===== src/rtl/alu_mon_pkg.sv =====
// Shared opcode encodings, FSM state and capture record for the ALU trojan monitor.
package alu_mon_pkg;

    localparam int unsigned ALU_W = 4;

    localparam logic [1:0] OP_ADD = 2'b00;
    localparam logic [1:0] OP_SUB = 2'b01;
    localparam logic [1:0] OP_AND = 2'b10;
    localparam logic [1:0] OP_OR  = 2'b11;

    typedef enum logic {
        ST_MONITOR = 1'b0,
        ST_TRIPPED = 1'b1
    } mon_state_e;

    // One observed ALU transaction plus its golden result; also the stage-1 payload.
    typedef struct packed {
        logic [ALU_W-1:0] a;
        logic [ALU_W-1:0] b;
        logic [1:0]       op;
        logic [ALU_W-1:0] res;
        logic [ALU_W-1:0] exp_res;
        logic             cout;
        logic             exp_cout;
    } cap_rec_t;

endpackage


===== src/rtl/alu_trojan_monitor_if.sv =====
// Sample bus from the ALU boundary into the monitor.
interface alu_trojan_monitor_if #(
    parameter int unsigned WIDTH = 4
) ();
    logic             smp_valid;
    logic [WIDTH-1:0] smp_a;
    logic [WIDTH-1:0] smp_b;
    logic [1:0]       smp_op;
    logic [WIDTH-1:0] smp_res;
    logic             smp_cout;

    modport master (output smp_valid, smp_a, smp_b, smp_op, smp_res, smp_cout);
    modport slave  (input  smp_valid, smp_a, smp_b, smp_op, smp_res, smp_cout);
endinterface


===== src/rtl/alu_golden_model.sv =====
// Combinational reference ALU: the result the monitored ALU should have produced.
module alu_golden_model
    import alu_mon_pkg::*;
#(
    parameter int unsigned WIDTH = ALU_W
) (
    input  logic [WIDTH-1:0] a,
    input  logic [WIDTH-1:0] b,
    input  logic [1:0]       op,
    output logic [WIDTH-1:0] exp_res,
    output logic             exp_cout
);

    logic [WIDTH:0] sum;
    logic [WIDTH:0] diff;

    // Extra top bit carries the ADD carry-out or the SUB borrow.
    assign sum  = {1'b0, a} + {1'b0, b};
    assign diff = {1'b0, a} - {1'b0, b};

    // Opcode select of the golden result and carry.
    always_comb begin
        exp_res  = '0;
        exp_cout = 1'b0;
        case (op)
            OP_ADD: begin
                exp_res  = sum[WIDTH-1:0];
                exp_cout = sum[WIDTH];
            end
            OP_SUB: begin
                exp_res  = diff[WIDTH-1:0];
                exp_cout = diff[WIDTH];
            end
            OP_AND:  exp_res = a & b;
            OP_OR:   exp_res = a | b;
            default: exp_res = '0;
        endcase
    end

endmodule


===== src/rtl/alu_trojan_monitor.sv =====
// Two-stage checker: recomputes ALU results, counts mismatches, captures the first, trips an alarm.
module alu_trojan_monitor
    import alu_mon_pkg::*;
#(
    parameter int unsigned WIDTH       = ALU_W,
    parameter int unsigned CNT_W       = 8,
    parameter int unsigned TRIP_THRESH = 1
) (
    input  logic             clk,
    input  logic             rst_n,
    input  logic             clr,
    input  logic             smp_valid,
    input  logic [WIDTH-1:0] smp_a,
    input  logic [WIDTH-1:0] smp_b,
    input  logic [1:0]       smp_op,
    input  logic [WIDTH-1:0] smp_res,
    input  logic             smp_cout,
    output logic             chk_valid,
    output logic             chk_err,
    output logic [CNT_W-1:0] checked_cnt,
    output logic [CNT_W-1:0] err_cnt,
    output logic             alarm,
    output logic             cap_valid,
    output logic [WIDTH-1:0] cap_a,
    output logic [WIDTH-1:0] cap_b,
    output logic [1:0]       cap_op,
    output logic [WIDTH-1:0] cap_res,
    output logic [WIDTH-1:0] cap_exp_res,
    output logic             cap_cout,
    output logic             cap_exp_cout
);

    localparam logic [CNT_W-1:0] CNT_MAX  = '1;
    localparam logic [CNT_W-1:0] TRIP_VAL = CNT_W'(TRIP_THRESH);

    alu_trojan_monitor_if #(.WIDTH(WIDTH)) smp_bus ();

    assign smp_bus.smp_valid = smp_valid;
    assign smp_bus.smp_a     = smp_a;
    assign smp_bus.smp_b     = smp_b;
    assign smp_bus.smp_op    = smp_op;
    assign smp_bus.smp_res   = smp_res;
    assign smp_bus.smp_cout  = smp_cout;

    logic [WIDTH-1:0] gold_res;
    logic             gold_cout;

    alu_golden_model #(.WIDTH(WIDTH)) u_golden (
        .a        (smp_bus.smp_a),
        .b        (smp_bus.smp_b),
        .op       (smp_bus.smp_op),
        .exp_res  (gold_res),
        .exp_cout (gold_cout)
    );

    logic             s1_valid_q,  s1_valid_d;
    cap_rec_t         s1_rec_q,    s1_rec_d;
    logic             chk_valid_q, chk_valid_d;
    logic             chk_err_q,   chk_err_d;
    logic [CNT_W-1:0] checked_q,   checked_d;
    logic [CNT_W-1:0] err_q,       err_d;
    mon_state_e       state_q,     state_d;
    logic             cap_valid_q, cap_valid_d;
    cap_rec_t         cap_q,       cap_d;
    logic             mismatch;

    assign mismatch = s1_valid_q && ((s1_rec_q.res  != s1_rec_q.exp_res) ||
                                     (s1_rec_q.cout != s1_rec_q.exp_cout));

    // Next-state for both pipeline stages, counters, capture and trip FSM; clr overrides all.
    always_comb begin
        s1_valid_d  = 1'b0;
        s1_rec_d    = s1_rec_q;
        chk_valid_d = 1'b0;
        chk_err_d   = 1'b0;
        checked_d   = checked_q;
        err_d       = err_q;
        state_d     = state_q;
        cap_valid_d = cap_valid_q;
        cap_d       = cap_q;

        if (clr) begin
            checked_d   = '0;
            err_d       = '0;
            state_d     = ST_MONITOR;
            cap_valid_d = 1'b0;
            cap_d       = '0;
        end else begin
            s1_valid_d = smp_bus.smp_valid;
            if (smp_bus.smp_valid) begin
                s1_rec_d.a        = ALU_W'(smp_bus.smp_a);
                s1_rec_d.b        = ALU_W'(smp_bus.smp_b);
                s1_rec_d.op       = smp_bus.smp_op;
                s1_rec_d.res      = ALU_W'(smp_bus.smp_res);
                s1_rec_d.exp_res  = ALU_W'(gold_res);
                s1_rec_d.cout     = smp_bus.smp_cout;
                s1_rec_d.exp_cout = gold_cout;
            end

            chk_valid_d = s1_valid_q;
            chk_err_d   = mismatch;

            if (s1_valid_q && (checked_q != CNT_MAX)) begin
                checked_d = checked_q + CNT_W'(1);
            end

            if (mismatch) begin
                if (err_q != CNT_MAX) begin
                    err_d = err_q + CNT_W'(1);
                end
                if (!cap_valid_q) begin
                    cap_valid_d = 1'b1;
                    cap_d       = s1_rec_q;
                end
                if ((state_q == ST_MONITOR) && (err_d >= TRIP_VAL)) begin
                    state_d = ST_TRIPPED;
                end
            end
        end
    end

    // State register with asynchronous clear of all in-flight and sticky state.
    always_ff @(posedge clk or negedge rst_n) begin
        if (!rst_n) begin
            s1_valid_q  <= 1'b0;
            s1_rec_q    <= '0;
            chk_valid_q <= 1'b0;
            chk_err_q   <= 1'b0;
            checked_q   <= '0;
            err_q       <= '0;
            state_q     <= ST_MONITOR;
            cap_valid_q <= 1'b0;
            cap_q       <= '0;
        end else begin
            s1_valid_q  <= s1_valid_d;
            s1_rec_q    <= s1_rec_d;
            chk_valid_q <= chk_valid_d;
            chk_err_q   <= chk_err_d;
            checked_q   <= checked_d;
            err_q       <= err_d;
            state_q     <= state_d;
            cap_valid_q <= cap_valid_d;
            cap_q       <= cap_d;
        end
    end

    assign chk_valid    = chk_valid_q;
    assign chk_err      = chk_err_q;
    assign checked_cnt  = checked_q;
    assign err_cnt      = err_q;
    assign alarm        = (state_q == ST_TRIPPED);
    assign cap_valid    = cap_valid_q;
    assign cap_a        = WIDTH'(cap_q.a);
    assign cap_b        = WIDTH'(cap_q.b);
    assign cap_op       = cap_q.op;
    assign cap_res      = WIDTH'(cap_q.res);
    assign cap_exp_res  = WIDTH'(cap_q.exp_res);
    assign cap_cout     = cap_q.cout;
    assign cap_exp_cout = cap_q.exp_cout;

endmodule


===== config.mk =====
export PLATFORM = asap7
export DESIGN_NAME = alu_trojan_monitor
export DESIGN_NICKNAME = d
export VERILOG_FILES = /design/src/rtl/alu_mon_pkg.sv /design/src/rtl/alu_trojan_monitor_if.sv /design/src/rtl/alu_golden_model.sv /design/src/rtl/alu_trojan_monitor.sv
export SDC_FILE = /design/constraint.sdc
export NUM_CORES = 1
export LEC_CHECK = 0
export ABC_CLOCK_PERIOD_IN_PS = 238
export BUFFER_PORTS_ARGS = -buffer_cell BUFx2_ASAP7_75t_R
export CORE_MARGIN = 1.2
export CORE_UTILIZATION = 30
export CORNER = BC
export DETAILED_ROUTE_END_ITERATION = 16
export GPL_TIMING_DRIVEN = 0
export SLEW_MARGIN = 20
export SYNTH_ARGS = -nofsm -noshare
export SYNTH_HDL_FRONTEND = slang
export SYNTH_SLANG_ARGS = --single-unit

===== constraint.sdc =====
# times in ps, capacitances in fF
create_clock -name clk -period 238 [get_ports clk]
set_clock_uncertainty 10 [all_clocks]
set_input_delay 23.8 -clock clk [delete_from_list [all_inputs] [get_ports clk]]
set_output_delay 23.8 -clock clk [all_outputs]
set_load 1 [all_outputs]

==> flow_summary.json, run 1 <==
{
  "setup_tns_ps": 0,
  "synth_top_area_share_pct": 49.2,
  "cts.sinks": 61,
  "cp.required_ps": 260,
  "ant_nets": 0,
  "overflow": 0,
  "wirelength_um": 935,
  "synth_ff_type": "DFFASRHQNx1",
  "n_antenna_cell": 0,
  "viasPerCell": 5.95,
  "drc": 0,
  "m2Wirelength_um": 360,
  "period_minus_slack_ps": 216,
  "synth_sequential_area_ratio_pct": 49.2,
  "wl_per_cell_um": 1.71,
  "violations": "hold timing",
  "start_util_pct": 31.0,
  "holdWs_ps": -6.05,
  "row_count": 45,
  "async_flop_share_pct": 100,
  "cts.htree.levels": 3,
  "cp-end-kind": "flop",
  "synth_area_um2": 47.0,
  "finalPower_mw": 0.797,
  "leakage_nw": 27.8,
  "seq_area_um2": 23.1,
  "wl_m3_um": 479,
  "drv_slew": 0,
  "crit_arrival_ps": 238,
  "fp.dieH_um": 14.9,
  "slew_headroom_pct": 26.8,
  "dp_hpwl_um": 695,
  "cts_buffer_depth": 2,
  "grt_use_total_pct": 5.31,
  "core-area_um2": 152,
  "status": "finished, violations left",
  "drtPass1Iterations": 3,
  "route.m4.wl_um": 70,
  "worst_pin_slew_ps": 234,
  "irDropWorstVdd_mv": 2.75,
  "drt_iter0_markers": 54,
  "die-area_um2": 223,
  "hp-class": "input pin to asynchronous set/reset pin",
  "grt_max_degree": 62,
  "vias": 3259,
  "synth_cell_type_count": 38,
  "yosys.area.top_type": "DFFASRHQNx1",
  "cp_slowest_stage_delay_ps": 57,
  "cts_root_buffer": "BUFx4",
  "clkLatencyLatePin_ps": 46,
  "clock.fmax_ghz": 4.63,
  "synth_cells": 297,
  "tritoncts.num_buffers": 9,
  "first_global_vias": 3216,
  "routabilityCongestion": 0.520,
  "post-cts-setup-buffers": 0,
  "syn-mean-instance-area_um2": 0.158,
  "synth.area.top_cells": "DFFASRHQNx1 (49%), OAI22x1 (6.2%), INVx1 (4.8%)",
  "critPathKind": "flop to flop",
  "die_x_um": 14.9,
  "crit_fanout": 10,
  "layout.nets": 476,
  "multiInputGateArea_um2": 19.7,
  "worst-path-buf-inv": 2,
  "cp-start-kind": "flop",
  "cp_cell_sequence": "XOR2x2 -> OR5x1 -> BUFx3 -> AO21x2 -> BUFx6f -> OAI22x1",
  "n_fill_cell": 753,
  "area_delta_synth_final_pct": 27.5,
  "cts_resized": 0,
  "power_density_nw_per_um2": 13300,
  "critPathSlowestCell": "DFFASRHQNx1",
  "hold_viol": 5,
  "setup_viol": 0,
  "drive_gt1_share_pct": 38.0,
  "yosys_register_bits": 61,
  "rsz0062_at_grt": "no",
  "ios": 59,
  "path_delay_family": "flip-flops",
  "cts_tree": "done",
  "port_buffers": 55,
  "clkTransAtPathRegs_ps": 16,
  "grt_pass1_wl_mm": 1.55,
  "min_period_over_period_pct": 90.7,
  "yosys_warnings": 1,
  "drv_cap": 0,
  "final_common_cell": "BUFx2",
  "mostFrequentLayoutCells": "BUFx2 (95), DFFASRHQNx1 (61), TIEHIx1 (61)"
}
==> logic make-up after synthesis <==
logic type                 Yosys count  synth area share (%)
DFF                                 61                  49.2
xor gates and xnor gates            15                  5.12
buffers and inverters               69                  8.75
adders and majority gates           10                  3.41
AOI/OAI and AO/OA                   77                  20.0
other                                1                0.0931
and+or+nand+nor                     64                  13.4
==> state kept, by name, summed over array words and instances (netlist names) <==
signal and cells:
cap_b 4, s1_valid_q 1, checked_cnt 8, cap_cout 1, s1_rec_q 20, cap_op 2
cap_exp_cout 1, chk_err 1, cap_a 4, chk_valid 1, cap_exp_res 4, cap_res 4
err_cnt 8, alarm 1, cap_valid 1
==> cells in the mapped netlist (all sizes together) (4+ instances only) <==
cell type / instances
OR3: 8
FA: 4
OA21: 11
OR2: 6
NAND2: 10
NOR2: 17
INV: 54
XOR2: 6
OAI22: 20
MAJ: 6
AOI21: 6
AND2: 4
OR4: 7
AND3: 4
XNOR2: 9
BUF: 15
AOI211: 4
DFFASRHQN: 61
OA211: 8
AO21: 20
OAI21: 4
==> cell type report <==
class	instances	area share [%]
clock inverters	5	0.705
repair buffers	85	10.3
well taps	90	4.38
multi-input cells	166	32.9
plain buffers	15	2.87
inverters	54	3.99
tie cells	61	4.45
flip-flops and latches	61	38.6
clock buffers	11	1.78
==> power breakdown <==
group	internal (mW)	switching [mW]	total, mW
combinational	0.105	0.0950	0.200
clock	0.113	0.151	0.264
sequential	0.296	0.0368	0.333
==> timing repair <==
item,4_1_cts,5_1_grt
hold endpoints to repair,22,1
hold buffers,29,1
setup endpoints to repair,0,0
==> per-stage QoR <==
stage | utilization [%] | hold slack (ps) | std cells | cell area [um^2] | worst slack, ps
CTS | 39.5 | 0.385 | 547 | 59.9 | 23.4
floorplan | - | -3.10 | 357 | 49.6 | 37.4
global route | 39.5 | 0.536 | 548 | 59.9 | 18.4
global placement | 37.1 | 25.6 | 502 | 56.3 | 24.1
detailed placement | 37.1 | 26.3 | 502 | 56.3 | 20.9
finish | 39.5 | -6.05 | 548 | 59.9 | 22.0
==> routing by layer <==
| layer | up-vias | track usage, % | share of wire, % |
|---|---|---|---|
| M6 | 0 | 0 | 0 |
| M3 | 147 | 10.9 | 51 |
| M7 | - | 0 | 0 |
| M5 | 0 | 1.40 | 2.7 |
| M1 | 1231 | - | - |
| M4 | 38 | 2.10 | 7.5 |
| M2 | 1843 | 11.4 | 39 |
==> worst paths after layout <==
path,startpoint,to,slack (ps),cells past startpoint
worst min-delay path,rst_n,checked_cnt[3],-6,1
worst min register to register,s1_rec_q[17],cap_a[1],29,1
min in group clk,smp_a[3],s1_rec_q[19],2,3
max in group asynchronous,rst_n,s1_rec_q[10],162,1
worst max register to register,s1_rec_q[3],cap_a[3],22,6
worst max-delay path,s1_rec_q[3],cap_a[3],22,6
==> worst register-to-register path, stage by stage, from the launching register on <==
cell and delay [ps]:
DFFASRHQNx1 57, XOR2x2 28, OR5x1 32, BUFx3 18, AO21x2 23, BUFx6f 18
OAI22x1 16
No activity file was read; power rests on OpenSTA's default activity.
==> inputs of run 2 (changes only) <==
- ABC_CLOCK_PERIOD_IN_PS: 238 -> 270
- clock period: 238 -> 270 ps (I/O delays scaled with it)
==> run 2 against run 1 <==
Utilization shrank 0.24 points. Hold slack gained 3.2 ps. The flow still finishes with violations (hold timing). Clock-buffer cell count is the same. Register-to-register slack gained 32 ps. Sequential cell count is the same. Critical endpoint unchanged. Non-clock buffer count shrank 5. Via count shrank 0.92%. Worst setup slack gained 32 ps.
==> flow_summary.json, run 2 (synthesis gave the netlist of run 1 again) <==
{
  "cts.htree.levels": 3,
  "grt_use_m4_pct": 2.10,
  "cts_root_buffer": "BUFx4",
  "slew_headroom_pct": 26.8,
  "ff2ff_path_depth": 6,
  "status": "finished, violations left",
  "wirelength_um": 932,
  "n_fill_cell": 754,
  "top_register": "s1_rec_q",
  "n_antenna_cell": 0,
  "power_density_nw_per_um2": 11800,
  "cp-end-kind": "flop",
  "hold_viol": 3,
  "dp_hpwl_um": 695,
  "post-cts-setup-buffers": 0,
  "clkLatencyLatePin_ps": 46,
  "grt_pass1_wl_mm": 1.55,
  "crit_fanout": 10,
  "clkTransAtPathRegs_ps": 16,
  "grt_use_total_pct": 5.29,
  "leakage_nw": 27.5,
  "start_util_pct": 31.0,
  "mostFrequentLayoutCells": "BUFx2 (90), DFFASRHQNx1 (61), TIEHIx1 (61)",
  "viasPerCell": 5.95,
  "drive_gt1_share_pct": 37.3,
  "holdWs_ps": -2.87,
  "tritoncts.num_buffers": 9,
  "cts_tree": "done",
  "setup_tns_ps": 0,
  "drtPass1Iterations": 3,
  "grt.m3_usage_pct": 10.9,
  "cp.required_ps": 292,
  "use_m2_pct": 11.4,
  "irDropWorstVdd_mv": 2.42,
  "overflow": 0,
  "layout.nets": 471,
  "drc": 0,
  "reg2reg_from": "s1_rec_q[3]",
  "area_delta_synth_final_pct": 26.7,
  "worst_pin_slew_ps": 234,
  "critPathKind": "flop to flop",
  "crit_arrival_ps": 238,
  "rrSetupSlack_ps": 54,
  "fp.dieH_um": 14.9,
  "rsz0062_at_grt": "no",
  "largest_register_ffs": 20,
  "drt_iter0_markers": 54,
  "cts.sinks": 61,
  "grt_max_degree": 62,
  "drv_cap": 0,
  "ios": 59,
  "vias": 3229,
  "hp-class": "input pin to asynchronous set/reset pin",
  "clock.fmax_ghz": 4.63,
  "cp-start-kind": "flop",
  "die-area_um2": 223,
  "finalPower_mw": 0.701,
  "routabilityCongestion": 0.520,
  "startpoint": "s1_rec_q[3]",
  "row_count": 45,
  "violations": "hold timing",
  "cts_buffer_depth": 2,
  "seq_area_um2": 23.1,
  "setup_viol": 0,
  "cts_hold_buf": 25,
  "first_global_vias": 3196,
  "drv_slew": 0,
  "port_buffers": 55,
  "core-area_um2": 152,
  "r2r_end": "cap_a[3]",
  "worstSetupEndpoint": "cap_a[3]",
  "multiInputGateArea_um2": 19.7,
  "die_x_um": 14.9,
  "grt.busiest_layer": "M2",
  "final_common_cell": "BUFx2",
  "min_period_over_period_pct": 80.0,
  "ant_nets": 0,
  "cts_resized": 0,
  "wl_per_cell_um": 1.72,
  "period_minus_slack_ps": 216
}
[run 2: cell count changes in the layout (fill, tap and decap cells not counted), sizes merged]
cell,before,now
BUF,111,106
[run 2: per-layer routing]
metal  up-vias  wire (um)
M7           -          0
M1        1221          -
M3         146        476
M6           0          0
M2        1824        359
M5           0         25
M4          38         70
[run 2: where the power goes]
group / switching, mW / leakage [nW] / internal (mW)
Combinational: 0.0833 / 19.9 / 0.0915
Clock: 0.133 / 1.08 / 0.0999
Sequential: 0.0324 / 6.53 / 0.261
[run 2: cell type report]
| cell class | count | share of cell area, % |
|---|---|---|
| plain buffers | 15 | 2.89 |
| flip-flops and latches | 61 | 38.8 |
| tie cells | 61 | 4.48 |
| inverters | 54 | 4.01 |
| clock inverters | 5 | 0.710 |
| multi-input cells | 166 | 33.1 |
| repair buffers | 80 | 9.79 |
| well taps | 90 | 4.41 |
| clock buffers | 11 | 1.79 |
[run 2: worst min-delay path by stage]
| stage | to | slack (ps) |
|---|---|---|
| after global placement | err_cnt[0] | 29 |
| after CTS | s1_rec_q[5] | 0.9 |
| after floorplan | alarm | 0.1 |
| final | checked_cnt[3] | -3 |
| after global routing | s1_rec_q[13] | 1 |
| after detailed placement | cap_b[1] | 29 |
[run 2: critical path, cell delays in order, from the launching register on]
cell	delay (ps)
DFFASRHQNx1	57
XOR2x2	27
OR5x1	32
BUFx3	18
AO21x2	23
BUFx6f	18
OAI22x1	13
[run 2: metrics by stage]
step / setup slack (ps) / cells / cell area (um^2) / hold slack [ps] / util (%)
2_1_floorplan: 69.4 / 357 / 49.6 / 0.0965 / -
3_3_place_gp: 52.9 / 502 / 56.3 / 28.8 / 37.1
3_5_place_dp: 49.7 / 502 / 56.3 / 28.5 / 37.1
4_1_cts: 55.4 / 543 / 59.6 / 0.883 / 39.3
5_1_grt: 50.4 / 543 / 59.6 / 0.987 / 39.3
6_report: 54.0 / 543 / 59.6 / -2.87 / 39.3
